## config.mk

```make
export PLATFORM = ihp-sg13g2
export DESIGN_NAME = fetch_queue_flat
export DESIGN_NICKNAME = d
export VERILOG_FILES = /design/src/rtl/fetch_queue_if.sv /design/src/rtl/fetch_queue.sv /design/src/flat_wrapper.sv
export SDC_FILE = /design/constraint.sdc
export NUM_CORES = 1
export LEC_CHECK = 0
export CAP_MARGIN = 20
export CORE_UTILIZATION = 45
export CTS_BUF_LIST = sg13g2_buf_16
export DETAILED_ROUTE_END_ITERATION = 12
export DONT_BUFFER_PORTS = 1
export GPL_ROUTABILITY_DRIVEN = 0
export HOLD_SLACK_MARGIN = 0.06
export MAX_ROUTING_LAYER = Metal4
export PLACE_DENSITY = 0.67
export SLEW_MARGIN = 5
export SYNTH_ARGS = -nofsm -noshare
export SYNTH_HDL_FRONTEND = slang
export SYNTH_SLANG_ARGS = --single-unit
```

## constraint.sdc

```tcl
create_clock -name clk -period 2.3 [get_ports clk]
set_input_delay 0.115 -clock clk [delete_from_list [all_inputs] [get_ports clk]]
set_output_delay 0.115 -clock clk [all_outputs]
set_load 0.05 [all_outputs]
```

## src/rtl/fetch_queue_if.sv

```systemverilog
// Port bundle for fetch_queue: PC-stage request/stall, instruction-memory port, decode handshake.
interface fetch_queue_if #(
  parameter int unsigned DEPTH = 4,
  parameter int unsigned DW    = 32,
  parameter int unsigned AW    = 32
);
  logic [AW-1:0]            pc_i;
  logic                     pc_ce_i;
  logic                     flush_i;
  logic                     stall_pc_o;
  logic                     imem_en_o;
  logic [AW-1:0]            imem_addr_o;
  logic [DW-1:0]            imem_rdata_i;
  logic                     id_valid_o;
  logic                     id_ready_i;
  logic [DW-1:0]            id_inst_o;
  logic [AW-1:0]            id_pc_o;
  logic                     id_exc_o;
  logic [$clog2(DEPTH):0]   count_o;

  // Fetch-queue side.
  modport master (
    input  pc_i, pc_ce_i, flush_i, imem_rdata_i, id_ready_i,
    output stall_pc_o, imem_en_o, imem_addr_o, id_valid_o, id_inst_o, id_pc_o, id_exc_o,
           count_o
  );

  // PC stage / memory / decode side.
  modport slave (
    output pc_i, pc_ce_i, flush_i, imem_rdata_i, id_ready_i,
    input  stall_pc_o, imem_en_o, imem_addr_o, id_valid_o, id_inst_o, id_pc_o, id_exc_o,
           count_o
  );
endinterface

```

## src/rtl/fetch_queue.sv

```systemverilog
// Instruction-fetch queue: issues 1-cycle imem reads and buffers {pc, inst} pairs for decode.
// Optional FETCH_ALIGN_CHECK_EN: misaligned PCs enqueue a NOP tagged with a fetch exception.
module fetch_queue #(
  parameter int unsigned DEPTH = 4,
  parameter int unsigned DW    = 32,
  parameter int unsigned AW    = 32
) (
  input logic           clk,
  input logic           rst,
  fetch_queue_if.master bus
);
  localparam int unsigned PW = $clog2(DEPTH);
  localparam int unsigned CW = PW + 1;
  localparam logic [CW:0] DepthCredit = (CW+1)'(DEPTH);

  logic [PW-1:0] wr_ptr_q, wr_ptr_d, rd_ptr_q, rd_ptr_d;
  logic [CW-1:0] count_q, count_d;
  logic          inflight_q;
  logic [AW-1:0] fetch_pc_q, fetch_pc_d;
  logic [DW-1:0] inst_mem [DEPTH];
  logic [AW-1:0] pc_mem [DEPTH];
  logic [DW-1:0] push_inst;
  logic [CW:0]   credit;
  logic          id_valid, pop, push, issue, misaligned;

  assign id_valid = (count_q != '0);
  assign pop      = id_valid & bus.id_ready_i & ~bus.flush_i;
  // Returning data lands one cycle after issue; flush discards it.
  assign push     = inflight_q & ~bus.flush_i;

  // Occupancy plus the outstanding read, with this cycle's pop already freeing its slot.
  assign credit = {1'b0, count_q} - {{CW{1'b0}}, pop} + {{CW{1'b0}}, inflight_q};
  assign issue  = rst & bus.pc_ce_i & ~bus.flush_i & (credit < DepthCredit);

  assign bus.stall_pc_o  = rst & bus.pc_ce_i & ~bus.flush_i & ~issue;
  assign bus.imem_en_o   = issue & ~misaligned;
  assign bus.imem_addr_o = {bus.pc_i[AW-1:2], 2'b00};

`ifdef FETCH_ALIGN_CHECK_EN
  logic fetch_exc_q;
  logic fetch_exc_d;
  logic exc_mem [DEPTH];

  assign misaligned  = (bus.pc_i[1:0] != 2'b00);
  assign fetch_pc_d  = issue ? bus.pc_i : fetch_pc_q;
  assign fetch_exc_d = issue ? misaligned : fetch_exc_q;
  // A faulting fetch never read memory; it occupies its slot as a NOP.
  assign push_inst   = fetch_exc_q ? '0 : bus.imem_rdata_i;

  always_ff @(posedge clk or negedge rst) begin
    if (!rst) begin
      fetch_exc_q <= 1'b0;
    end else begin
      fetch_exc_q <= fetch_exc_d;
    end
  end

  always_ff @(posedge clk) begin
    if (push) begin
      exc_mem[wr_ptr_q] <= fetch_exc_q;
    end
  end

  assign bus.id_exc_o = id_valid & exc_mem[rd_ptr_q];
`else
  logic unused_pc_lsb;

  assign unused_pc_lsb = ^bus.pc_i[1:0];
  assign misaligned    = 1'b0;
  assign fetch_pc_d    = issue ? {bus.pc_i[AW-1:2], 2'b00} : fetch_pc_q;
  assign push_inst     = bus.imem_rdata_i;
  assign bus.id_exc_o  = 1'b0;
`endif

  always_comb begin
    wr_ptr_d = wr_ptr_q;
    rd_ptr_d = rd_ptr_q;
    count_d  = count_q;
    if (bus.flush_i) begin
      wr_ptr_d = '0;
      rd_ptr_d = '0;
      count_d  = '0;
    end else begin
      if (push) wr_ptr_d = wr_ptr_q + PW'(1);
      if (pop)  rd_ptr_d = rd_ptr_q + PW'(1);
      count_d = count_q + CW'(push) - CW'(pop);
    end
  end

  always_ff @(posedge clk or negedge rst) begin
    if (!rst) begin
      wr_ptr_q   <= '0;
      rd_ptr_q   <= '0;
      count_q    <= '0;
      inflight_q <= 1'b0;
      fetch_pc_q <= '0;
    end else begin
      wr_ptr_q   <= wr_ptr_d;
      rd_ptr_q   <= rd_ptr_d;
      count_q    <= count_d;
      inflight_q <= issue;
      fetch_pc_q <= fetch_pc_d;
    end
  end

  always_ff @(posedge clk) begin
    if (push) begin
      inst_mem[wr_ptr_q] <= push_inst;
      pc_mem[wr_ptr_q]   <= fetch_pc_q;
    end
  end

  // Storage is not reset, so empty-queue outputs are forced to zero.
  assign bus.id_valid_o = id_valid;
  assign bus.id_inst_o  = id_valid ? inst_mem[rd_ptr_q] : '0;
  assign bus.id_pc_o    = id_valid ? pc_mem[rd_ptr_q] : '0;
  assign bus.count_o    = count_q;
endmodule
```

## src/flat_wrapper.sv

```systemverilog
// flat-port wrapper written by rule: the top's interface ports become plain ports
module fetch_queue_flat 
#(
  parameter int unsigned DEPTH = 4,
  parameter int unsigned DW    = 32,
  parameter int unsigned AW    = 32
)
  (clk, rst, bus_pc_i, bus_pc_ce_i, bus_flush_i, bus_imem_rdata_i, bus_id_ready_i, bus_stall_pc_o, bus_imem_en_o, bus_imem_addr_o, bus_id_valid_o, bus_id_inst_o, bus_id_pc_o, bus_id_exc_o, bus_count_o);
  fetch_queue_if #(.DEPTH(DEPTH), .DW(DW), .AW(AW)) bus_i ();
  input logic clk;
  input logic rst;
  input wire logic [$bits(bus_i.pc_i)-1:0] bus_pc_i;
  input wire logic [$bits(bus_i.pc_ce_i)-1:0] bus_pc_ce_i;
  input wire logic [$bits(bus_i.flush_i)-1:0] bus_flush_i;
  input wire logic [$bits(bus_i.imem_rdata_i)-1:0] bus_imem_rdata_i;
  input wire logic [$bits(bus_i.id_ready_i)-1:0] bus_id_ready_i;
  output wire logic [$bits(bus_i.stall_pc_o)-1:0] bus_stall_pc_o;
  output wire logic [$bits(bus_i.imem_en_o)-1:0] bus_imem_en_o;
  output wire logic [$bits(bus_i.imem_addr_o)-1:0] bus_imem_addr_o;
  output wire logic [$bits(bus_i.id_valid_o)-1:0] bus_id_valid_o;
  output wire logic [$bits(bus_i.id_inst_o)-1:0] bus_id_inst_o;
  output wire logic [$bits(bus_i.id_pc_o)-1:0] bus_id_pc_o;
  output wire logic [$bits(bus_i.id_exc_o)-1:0] bus_id_exc_o;
  output wire logic [$bits(bus_i.count_o)-1:0] bus_count_o;
  assign bus_i.pc_i = bus_pc_i;
  assign bus_i.pc_ce_i = bus_pc_ce_i;
  assign bus_i.flush_i = bus_flush_i;
  assign bus_i.imem_rdata_i = bus_imem_rdata_i;
  assign bus_i.id_ready_i = bus_id_ready_i;
  assign bus_stall_pc_o = bus_i.stall_pc_o;
  assign bus_imem_en_o = bus_i.imem_en_o;
  assign bus_imem_addr_o = bus_i.imem_addr_o;
  assign bus_id_valid_o = bus_i.id_valid_o;
  assign bus_id_inst_o = bus_i.id_inst_o;
  assign bus_id_pc_o = bus_i.id_pc_o;
  assign bus_id_exc_o = bus_i.id_exc_o;
  assign bus_count_o = bus_i.count_o;
  fetch_queue #(.DEPTH(DEPTH), .DW(DW), .AW(AW)) u_core (.clk(clk), .rst(rst), .bus(bus_i));
endmodule
```

[Word level (Yosys, flattened, before mapping)]
Memory sizes are Yosys's and may differ from the RTL's.
Cells that the tools add are included.
Operators by class
  add/subtract/negate cells: 6
  magnitude comparators: 1
  mux-type cells: 9
  bitwise gates (word level): 9
  reductions and logical operators: 3
Operators with widths (number)
  2-to-1 mux 32 bit: 2
  2-to-1 mux 2 bit: 4
  AND 1 bit: 7
  adder 2 x 1 -> 2 bit (second input constant): 2
  adder 4 x 1 -> 4 bit: 1
  less-than comparator 4 x 3 -> 1 bit (second input constant): 1
  nonzero test 2 bit: 2
  subtractor 3 x 1 -> 4 bit: 1
  adder 3 x 1 -> 3 bit: 1
  2-to-1 mux 3 bit: 1
  nonzero test 3 bit: 1
  subtractor 3 x 1 -> 3 bit: 1
  2-to-1 mux 1 bit: 2
  NOT 1 bit: 2
Word-level totals
  bits in registers: 38
  memory bits (writable): 248
  bits of input ports: 69
  output and inout bits: 103
  logic and storage cells: 35
  memories: 2
Memories
  u_core.inst_mem: words 4, bits a word 32, read ports 1, clocked after memory_dff 0, write ports 1, RTL line fetch_queue.sv:20  | logic [DW-1:0] inst_mem [DEPTH];
  u_core.pc_mem: words 4, bits a word 30, read ports 1, clocked after memory_dff 0, write ports 1, RTL line fetch_queue.sv:21  | logic [AW-1:0] pc_mem [DEPTH];

[Depth between registers and ports, before layout]
Gate-level depths: netlist of run 1.
  depth in word-level cells: 9
  mapped depth: 7
  gate-level depth less buffers: 4

[Worst setup path after synthesis of run 1]
No wires, ideal clock.
  path type: reg2out
  from: reg u_core.count_q[2], in the netlist u_core.bus.count_o[2]
  to: out bus_id_inst_o[22]
  data arrival time: 1203 ps
  slack: 982 ps
  stages on the path, launching flop included: 6
  buffers on the path: 3
  cell sequence: dfrbpq_1 or3_1 buf_1 buf_2 buf_2 and2_1
On the way
  word-level cells in the longest chain between the ends: 2
Ends and longest elaborated chain
  start: declaration: RTL line fetch_queue.sv:17  | logic [CW-1:0] count_q, count_d;
  start signal: assignment: RTL line fetch_queue.sv:100  | count_q <= count_d;
  nonzero test 3 bit: RTL line fetch_queue.sv:26  | assign id_valid = (count_q != '0);
  named net bus_id_valid_o: RTL line flat_wrapper.sv:20  | output wire logic [$bits(bus_i.id_valid_o)-1:0] bus_id_valid_o;
  2-to-1 mux 32 bit: RTL line fetch_queue.sv:115  | assign bus.id_inst_o = id_valid ? inst_mem[rd_ptr_q] : '0;
  end: declaration: RTL line flat_wrapper.sv:21  | output wire logic [$bits(bus_i.id_inst_o)-1:0] bus_id_inst_o;
The timed path passes the listed nets, and every way through them passes these cells.

[Final worst setup path of run 1]
  from: reg u_core.count_q[0], in the netlist u_core.bus.count_o[0]
  to: out bus_id_inst_o[27]
Same word-level chain as after synthesis.

==> impl_results.md, run 1 <==
- Status: completed
- Seq pwr share: 56.6%
- VDD IR max: 5220 uV
- Yosys top cell area share: 59.0%
- Max Clk Rate: 550 MHz
- Final hold violation count: 0
- Starting Density: 45.7%
- Hold Path End: u_core.fetch_pc_q[10]
- PwrDens: 490 nW/um^2
- Clock tree buffer depth: 3
- Reg2Reg Depth: 6
- Reg2reg setup slack: 0.56 ns
- Number of setup buffers added after CTS: 0
- Crit Path Class: flip-flop to output port
- Hold-fix buffers, CTS: 67
- First-pass GRT wire length: 58.8 mm
- Worst-margin pin slew: 0.542 ns
- Most frequent cell after synthesis: dfrbpq_1
- Core box area: 51900 sq um
- Synth top area cells: dfrbpq_1 59%, mux2_1 21%, mux4_1 10%
- Final min period: 1.82 ns
- Final setup fails: 0
- CP endpoint kind: output port
- Synth Register Bits: 286
- Placed inst area: 25000 sq um
- H-tree levels: 3
- Share of cells above drive strength 1: 5.87%
- P_sw: 2400 uW
- # rows: 60
- Pint: 11500 uW
- Pin count of the biggest net entering global routing: 39
- Setup TNS: 0 ns
- Leakage: 1.69 uW
- Register area share after synthesis: 59.0%
- Via/cell ratio: 5.71
- Crit path required time: 2.18 ns
- Die width: 265 um
- Gate power share: 10.2%
- CTS Buf Count: 45
- Yosys cell types: 27
- Hold path cells: 3
- Post-synth top cells: 286 x dfrbpq_1, 279 x mux2_1, 63 x and2_1
- Slew Limit Fails: 0
- Tightest Hold Check Type: primary input to flip-flop
- Synth Area per Inst: 28.8 sq um
- Max_cap viols: 0
- GRT Util Overall: 10.1%
- Clock tree from TritonCTS: done
- Clock insertion delay at the later pin of the skew report: 0.26 ns
- Initial antenna violation count: 0
- Post-Synthesis Cells: 825
- Reg-to-Reg Start: u_core.bus.count_o[0]
- Tcrit/Tclk final: 79.1%
- Max FO, Critical Path: 8
- Chip Height: 265 um
- Hpwl dp: 27.7 mm
- Metal2 wire length: 21.5 mm
- Primary FF master, synth: dfrbpq_1
- Sw frac: 17.3%
- RSZ-0062 raised after global routing: false
- Metal4 WL post-DR: 19 um
- IO Port Bufs: 0
- Area Overhead vs Synth: 19.5%
- Worst rel slew slack: 78.4%
- Drt drc: 0
- Mapped Area: 23700 sq um
- Startpoint Class: flip-flop
- Final instance area: 28400 sq um
- Die area: 70100 sq um
- Via count of the first global-routing pass: 7836
- Routed Antenna Nets: 0
- Nets@finish: 1258
- Worst r2r dst: u_core.rd_ptr_q[1]
- Avg WL per Cell: 32.8 um
- Total Wirelength: 39.3 mm
- Setup Skew: 0.00341 ns
- Post-synth top area cell: dfrbpq_1
- Crit path DAT: 1.70 ns
- Grt total ovfl: 0
- Drt first pass iters: 4
- Yosys warning count: 1
- Well Taps: 0
- Clk pin slew, worst setup/hold paths: 0.03 ns
- Clk pwr share: 33.1%
- Hold Crit Start: rst
- Uppermost layer routed: Metal4
- Metal3 Wirelength: 17.7 mm
- Post-CTS Resized: 0
- IO Pins: 172
- Pins over their fanout limit: 0
- Vias: 6839
- Initial DRC count: 229
- Clk sinks: 286
- Root buffer cell: buf_16
-- worst max-delay path, cell delays in order, from the launching register on --
cell      delay [ns]
dfrbpq_1        0.43
or3_1           0.29
buf_1           0.21
buf_2           0.23
and2_1          0.28
-- registers in the layout, summed over array words and instances (netlist names) --
name and flops:
u_core.inst_mem 128, u_core.bus.count_o 3, u_core.pc_mem 120, u_core.inflight_q 1
u_core.rd_ptr_q 2, u_core.fetch_pc_q 30, u_core.wr_ptr_q 2
-- kinds of logic (layout without fill, tap and decap cells) --
family | count (synthesis) | in the layout | share of synthesized area, %
flops | 286 | 286 | 59.0
mux | 341 | 341 | 31.3
other cells | 2 | 258 | 0.0611
simple gates | 87 | 87 | 3.31
xor+xnor | 6 | 6 | 0.367
compound gates | 6 | 6 | 0.260
buf+inv | 97 | 213 | 5.70
-- per-stage QoR --
step / total power (uW) / utilization (%) / setup slack (ns) / hold WS [ns] / std cells
floorplan: 9050 / - / 0.982 / 0.212 / 1076
global placement: 9240 / 48.1 / 0.693 / 0.185 / 1069
detailed placement: 9260 / 48.1 / 0.640 / 0.186 / 1069
CTS: 14000 / 54.5 / 0.390 / 0.152 / 1186
global route: 14300 / 54.6 / 0.292 / 0.164 / 1192
finish: 13900 / 54.6 / 0.482 / 0.175 / 1197
-- power groups by stage --
stage | clock network, uW | logic [uW] | registers, uW
after global placement | 0 | 1320 | 7920
after floorplan | 0 | 1230 | 7820
after CTS | 4650 | 1440 | 7890
final | 4610 | 1420 | 7880
after detailed placement | 0 | 1330 | 7940
after global routing | 4820 | 1540 | 7940
-- placed cells by master, fill, tap and decap left out, drive strengths merged --
master	count
tielo	5
a21oi	2
dlygate4sd3	67
xor2	2
inv	5
dfrbpq	286
nor3	6
or3	1
and2	63
nand3b	2
nor2	8
mux2	279
xnor2	4
a22oi	1
nand3	2
buf	141
o21ai	3
antennanp	5
mux4	62
tiehi	248
nand2	4
nand2b	1
-- worst max path at each step --
| stage | startpoint | to | slack, ns | depth (start not counted) |
|---|---|---|---|---|
| detailed placement | u_core.wr_ptr_q[0] | u_core.inst_mem[3][9] | 0.64 | 5 |
| CTS | u_core.bus.count_o[0] | bus_id_inst_o[21] | 0.39 | 4 |
| floorplan | u_core.bus.count_o[2] | bus_id_inst_o[22] | 0.98 | 5 |
| global route | u_core.bus.count_o[0] | bus_id_inst_o[5] | 0.29 | 4 |
| global placement | u_core.wr_ptr_q[0] | u_core.inst_mem[3][9] | 0.69 | 5 |
| finish | u_core.bus.count_o[0] | bus_id_inst_o[27] | 0.48 | 4 |
-- layout make-up --
class / count / area (sq um)
clock inverter: 1 / 7.26
antenna: 5 / 27.2
sequential: 286 / 14000
tie: 253 / 1840
multi-input combinational: 440 / 8360
fill: 2555 / 23600
inverter: 4 / 50.8
clock buffer: 49 / 2220
timing repair buffer: 159 / 1850
-- layer usage --
layer,global-route usage (%),up-vias
Metal5,-,-
Metal2,17.3,3109
Metal3,12.3,3
Metal4,0.0123,0
Metal1,-,3727
Power figures use the tool's default switching activity.
==> run 2: changes to the inputs <==
- clock period: 2.3 -> 1.9 ns (I/O delays scaled with it)
==> run 2 against run 1 <==
  * Design area is 3.4% higher
  * Hold slack better by 0.010 ns
  * Worst setup slack worse by 0.20 ns
  * Routed wire length is 1.5% higher
  * Global-route usage is 0.16 points higher
  * Die area stayed put
  * Final cell count is 3.1% higher
  * Total power is 23% higher
  * Sequential cell count stayed put
  * Non-clock buffer count is 42 higher
  * Critical path depth stayed put
==> impl_results.md, run 2 (synthesized netlist as in run 1, its figures left out) <==
- Most frequent cells in the layout: 286 x dfrbpq_1, 279 x mux2_1, 248 x tiehi, 67 x dlygate4sd3_1, 66 x buf_1
- Starting Density: 45.7%
- Setup Skew: 0.00470 ns
- Setup TNS: 0 ns
- Well Taps: 0
- P_sw: 2950 uW
- CP endpoint kind: output port
- Startpoint Class: flip-flop
- Max FO, Critical Path: 8
- Sw frac: 17.3%
- Crit path required time: 1.80 ns
- Core box area: 51900 sq um
- Critical path cell sequence: buf_8 > buf_2 > mux4_1 > and2_1
- Status: completed
- Pint: 14100 uW
- Root buffer cell: buf_16
- Leakage: 1.66 uW
- Total Wirelength: 39.9 mm
- Pins over their fanout limit: 0
- Drt drc: 0
- GRT Util Overall: 10.2%
- Clock insertion delay at the later pin of the skew report: 0.26 ns
- Max reg flops: 128
- Drt first pass iters: 4
- Worst-margin pin slew: 0.332 ns
- Crit path DAT: 1.52 ns
- Share of cells above drive strength 1: 9.81%
- Max Clk Rate: 619 MHz
- Crit Path Class: flip-flop to output port
- Clk pwr share: 32.7%
- Tightest Hold Check Type: primary input to flip-flop
- IO Pins: 172
- Antenna diodes: 0
- Biggest regs: u_core.inst_mem (128), u_core.pc_mem (120), u_core.fetch_pc_q (30)
- Post-CTS Resized: 0
- Final setup fails: 0
- Worst path max stage delay: 0.35 ns
- Die width: 265 um
- Cells after DPL: 1111
- Clk pin slew, worst setup/hold paths: 0.03 ns
- Slew Limit Fails: 0
- Initial antenna violation count: 0
- Area Overhead vs Synth: 23.5%
- Gate power share: 11.4%
- Initial DRC count: 267
- Via count of the first global-routing pass: 8145
- Clock tree buffer depth: 3
- Avg WL per Cell: 32.3 um
- # rows: 60
- Worst rel slew slack: 86.8%
- CTS Buf Count: 45
- Clk sinks: 286
- CP top delay family: buffers and inverters
- Tcrit/Tclk final: 85.1%
- Max_cap viols: 0
- Slowest CP cell: dfrbpq_1
- Pin count of the biggest net entering global routing: 39
- RSZ-0062 raised after global routing: false
- VDD IR max: 7680 uV
- Final hold violation count: 0
- Clock tree from TritonCTS: done
- Most common cell after layout, fill and taps aside: dfrbpq_1
- PwrDens: 582 nW/um^2
- H-tree levels: 3
- Nets@finish: 1300
- IO Port Bufs: 0
- CP Buf/Inv Count: 2
- Die area: 70100 sq um
- Vias: 7016
- Reg2reg setup slack: 0.33 ns
- Via/cell ratio: 5.69
- Fin cells: 1234
- Final min period: 1.62 ns
- First-pass GRT wire length: 60.2 mm
- Grt total ovfl: 0
- Routed Antenna Nets: 0
- Number of setup buffers added after CTS: 0
- Largest Register: u_core.inst_mem
- Seq pwr share: 55.9%
- Chip Height: 265 um
- Hpwl dp: 28.3 mm
## run 2: layout make-up
class / instances / area [sq um]
clock buffer: 49 / 2220
clock inverter: 1 / 7.26
fill: 2500 / 22600
inverter: 4 / 50.8
multi-input combinational: 440 / 8360
sequential: 286 / 14000
tie: 253 / 1840
timing repair buffer: 201 / 2840
## run 2: power by group through the flow
stage          combinational [uW]  sequential [uW]  clock (uW)
6_report                     1950             9530        5570
5_1_grt                      2090             9600        5860
4_1_cts                      1960             9540        5640
3_5_place_dp                 1830             9600           0
3_3_place_gp                 1810             9580           0
2_1_floorplan                1490             9470           0
## run 2: what timing repair did
item	in CTS	in global routing
hold buffers	67	0
endpoints found under the hold margin	203	0
endpoints found under the setup margin	0	0
## run 2: layer usage
metal | up-vias | track usage, % | wire length (um)
Metal4 | 0 | 0.0369 | 183
Metal2 | 3187 | 17.8 | 21700
Metal3 | 22 | 12.3 | 18000
Metal5 | - | - | 0
Metal1 | 3807 | - | -
## run 2: worst min-delay path, stage by stage
cell,delay [ns]
nand3b_1,0.05
a21oi_2,0.12
mux2_1,0.12
## run 2: per-stage QoR
stage               cell area (sq um)  total power (uW)  worst slack [ns]  hold slack, ns  util, %
CTS                             29300             17100             0.196           0.172     56.4
global route                    29300             17600             0.134           0.186     56.5
floorplan                       25600             11000             0.602           0.192        -
detailed placement              26000             11400             0.472           0.167     50.0
finish                          29300             17100             0.283           0.185     56.5
global placement                26000             11400             0.479           0.166     50.0
## run 2: worst paths after layout
| check | from | to | cells past startpoint |
|---|---|---|---|
| setup reg to reg | u_core.bus.count_o[2] | u_core.rd_ptr_q[1] | 6 |
| hold / removal | rst | u_core.fetch_pc_q[3] | 3 |
| setup / recovery | u_core.rd_ptr_q[0] | bus_id_inst_o[19] | 4 |
| max in group asynchronous | rst | u_core.fetch_pc_q[4] | 4 |
| min in group asynchronous | rst | u_core.rd_ptr_q[1] | 2 |
| hold reg to reg | u_core.pc_mem[2][8] | u_core.pc_mem[2][8] | 1 |
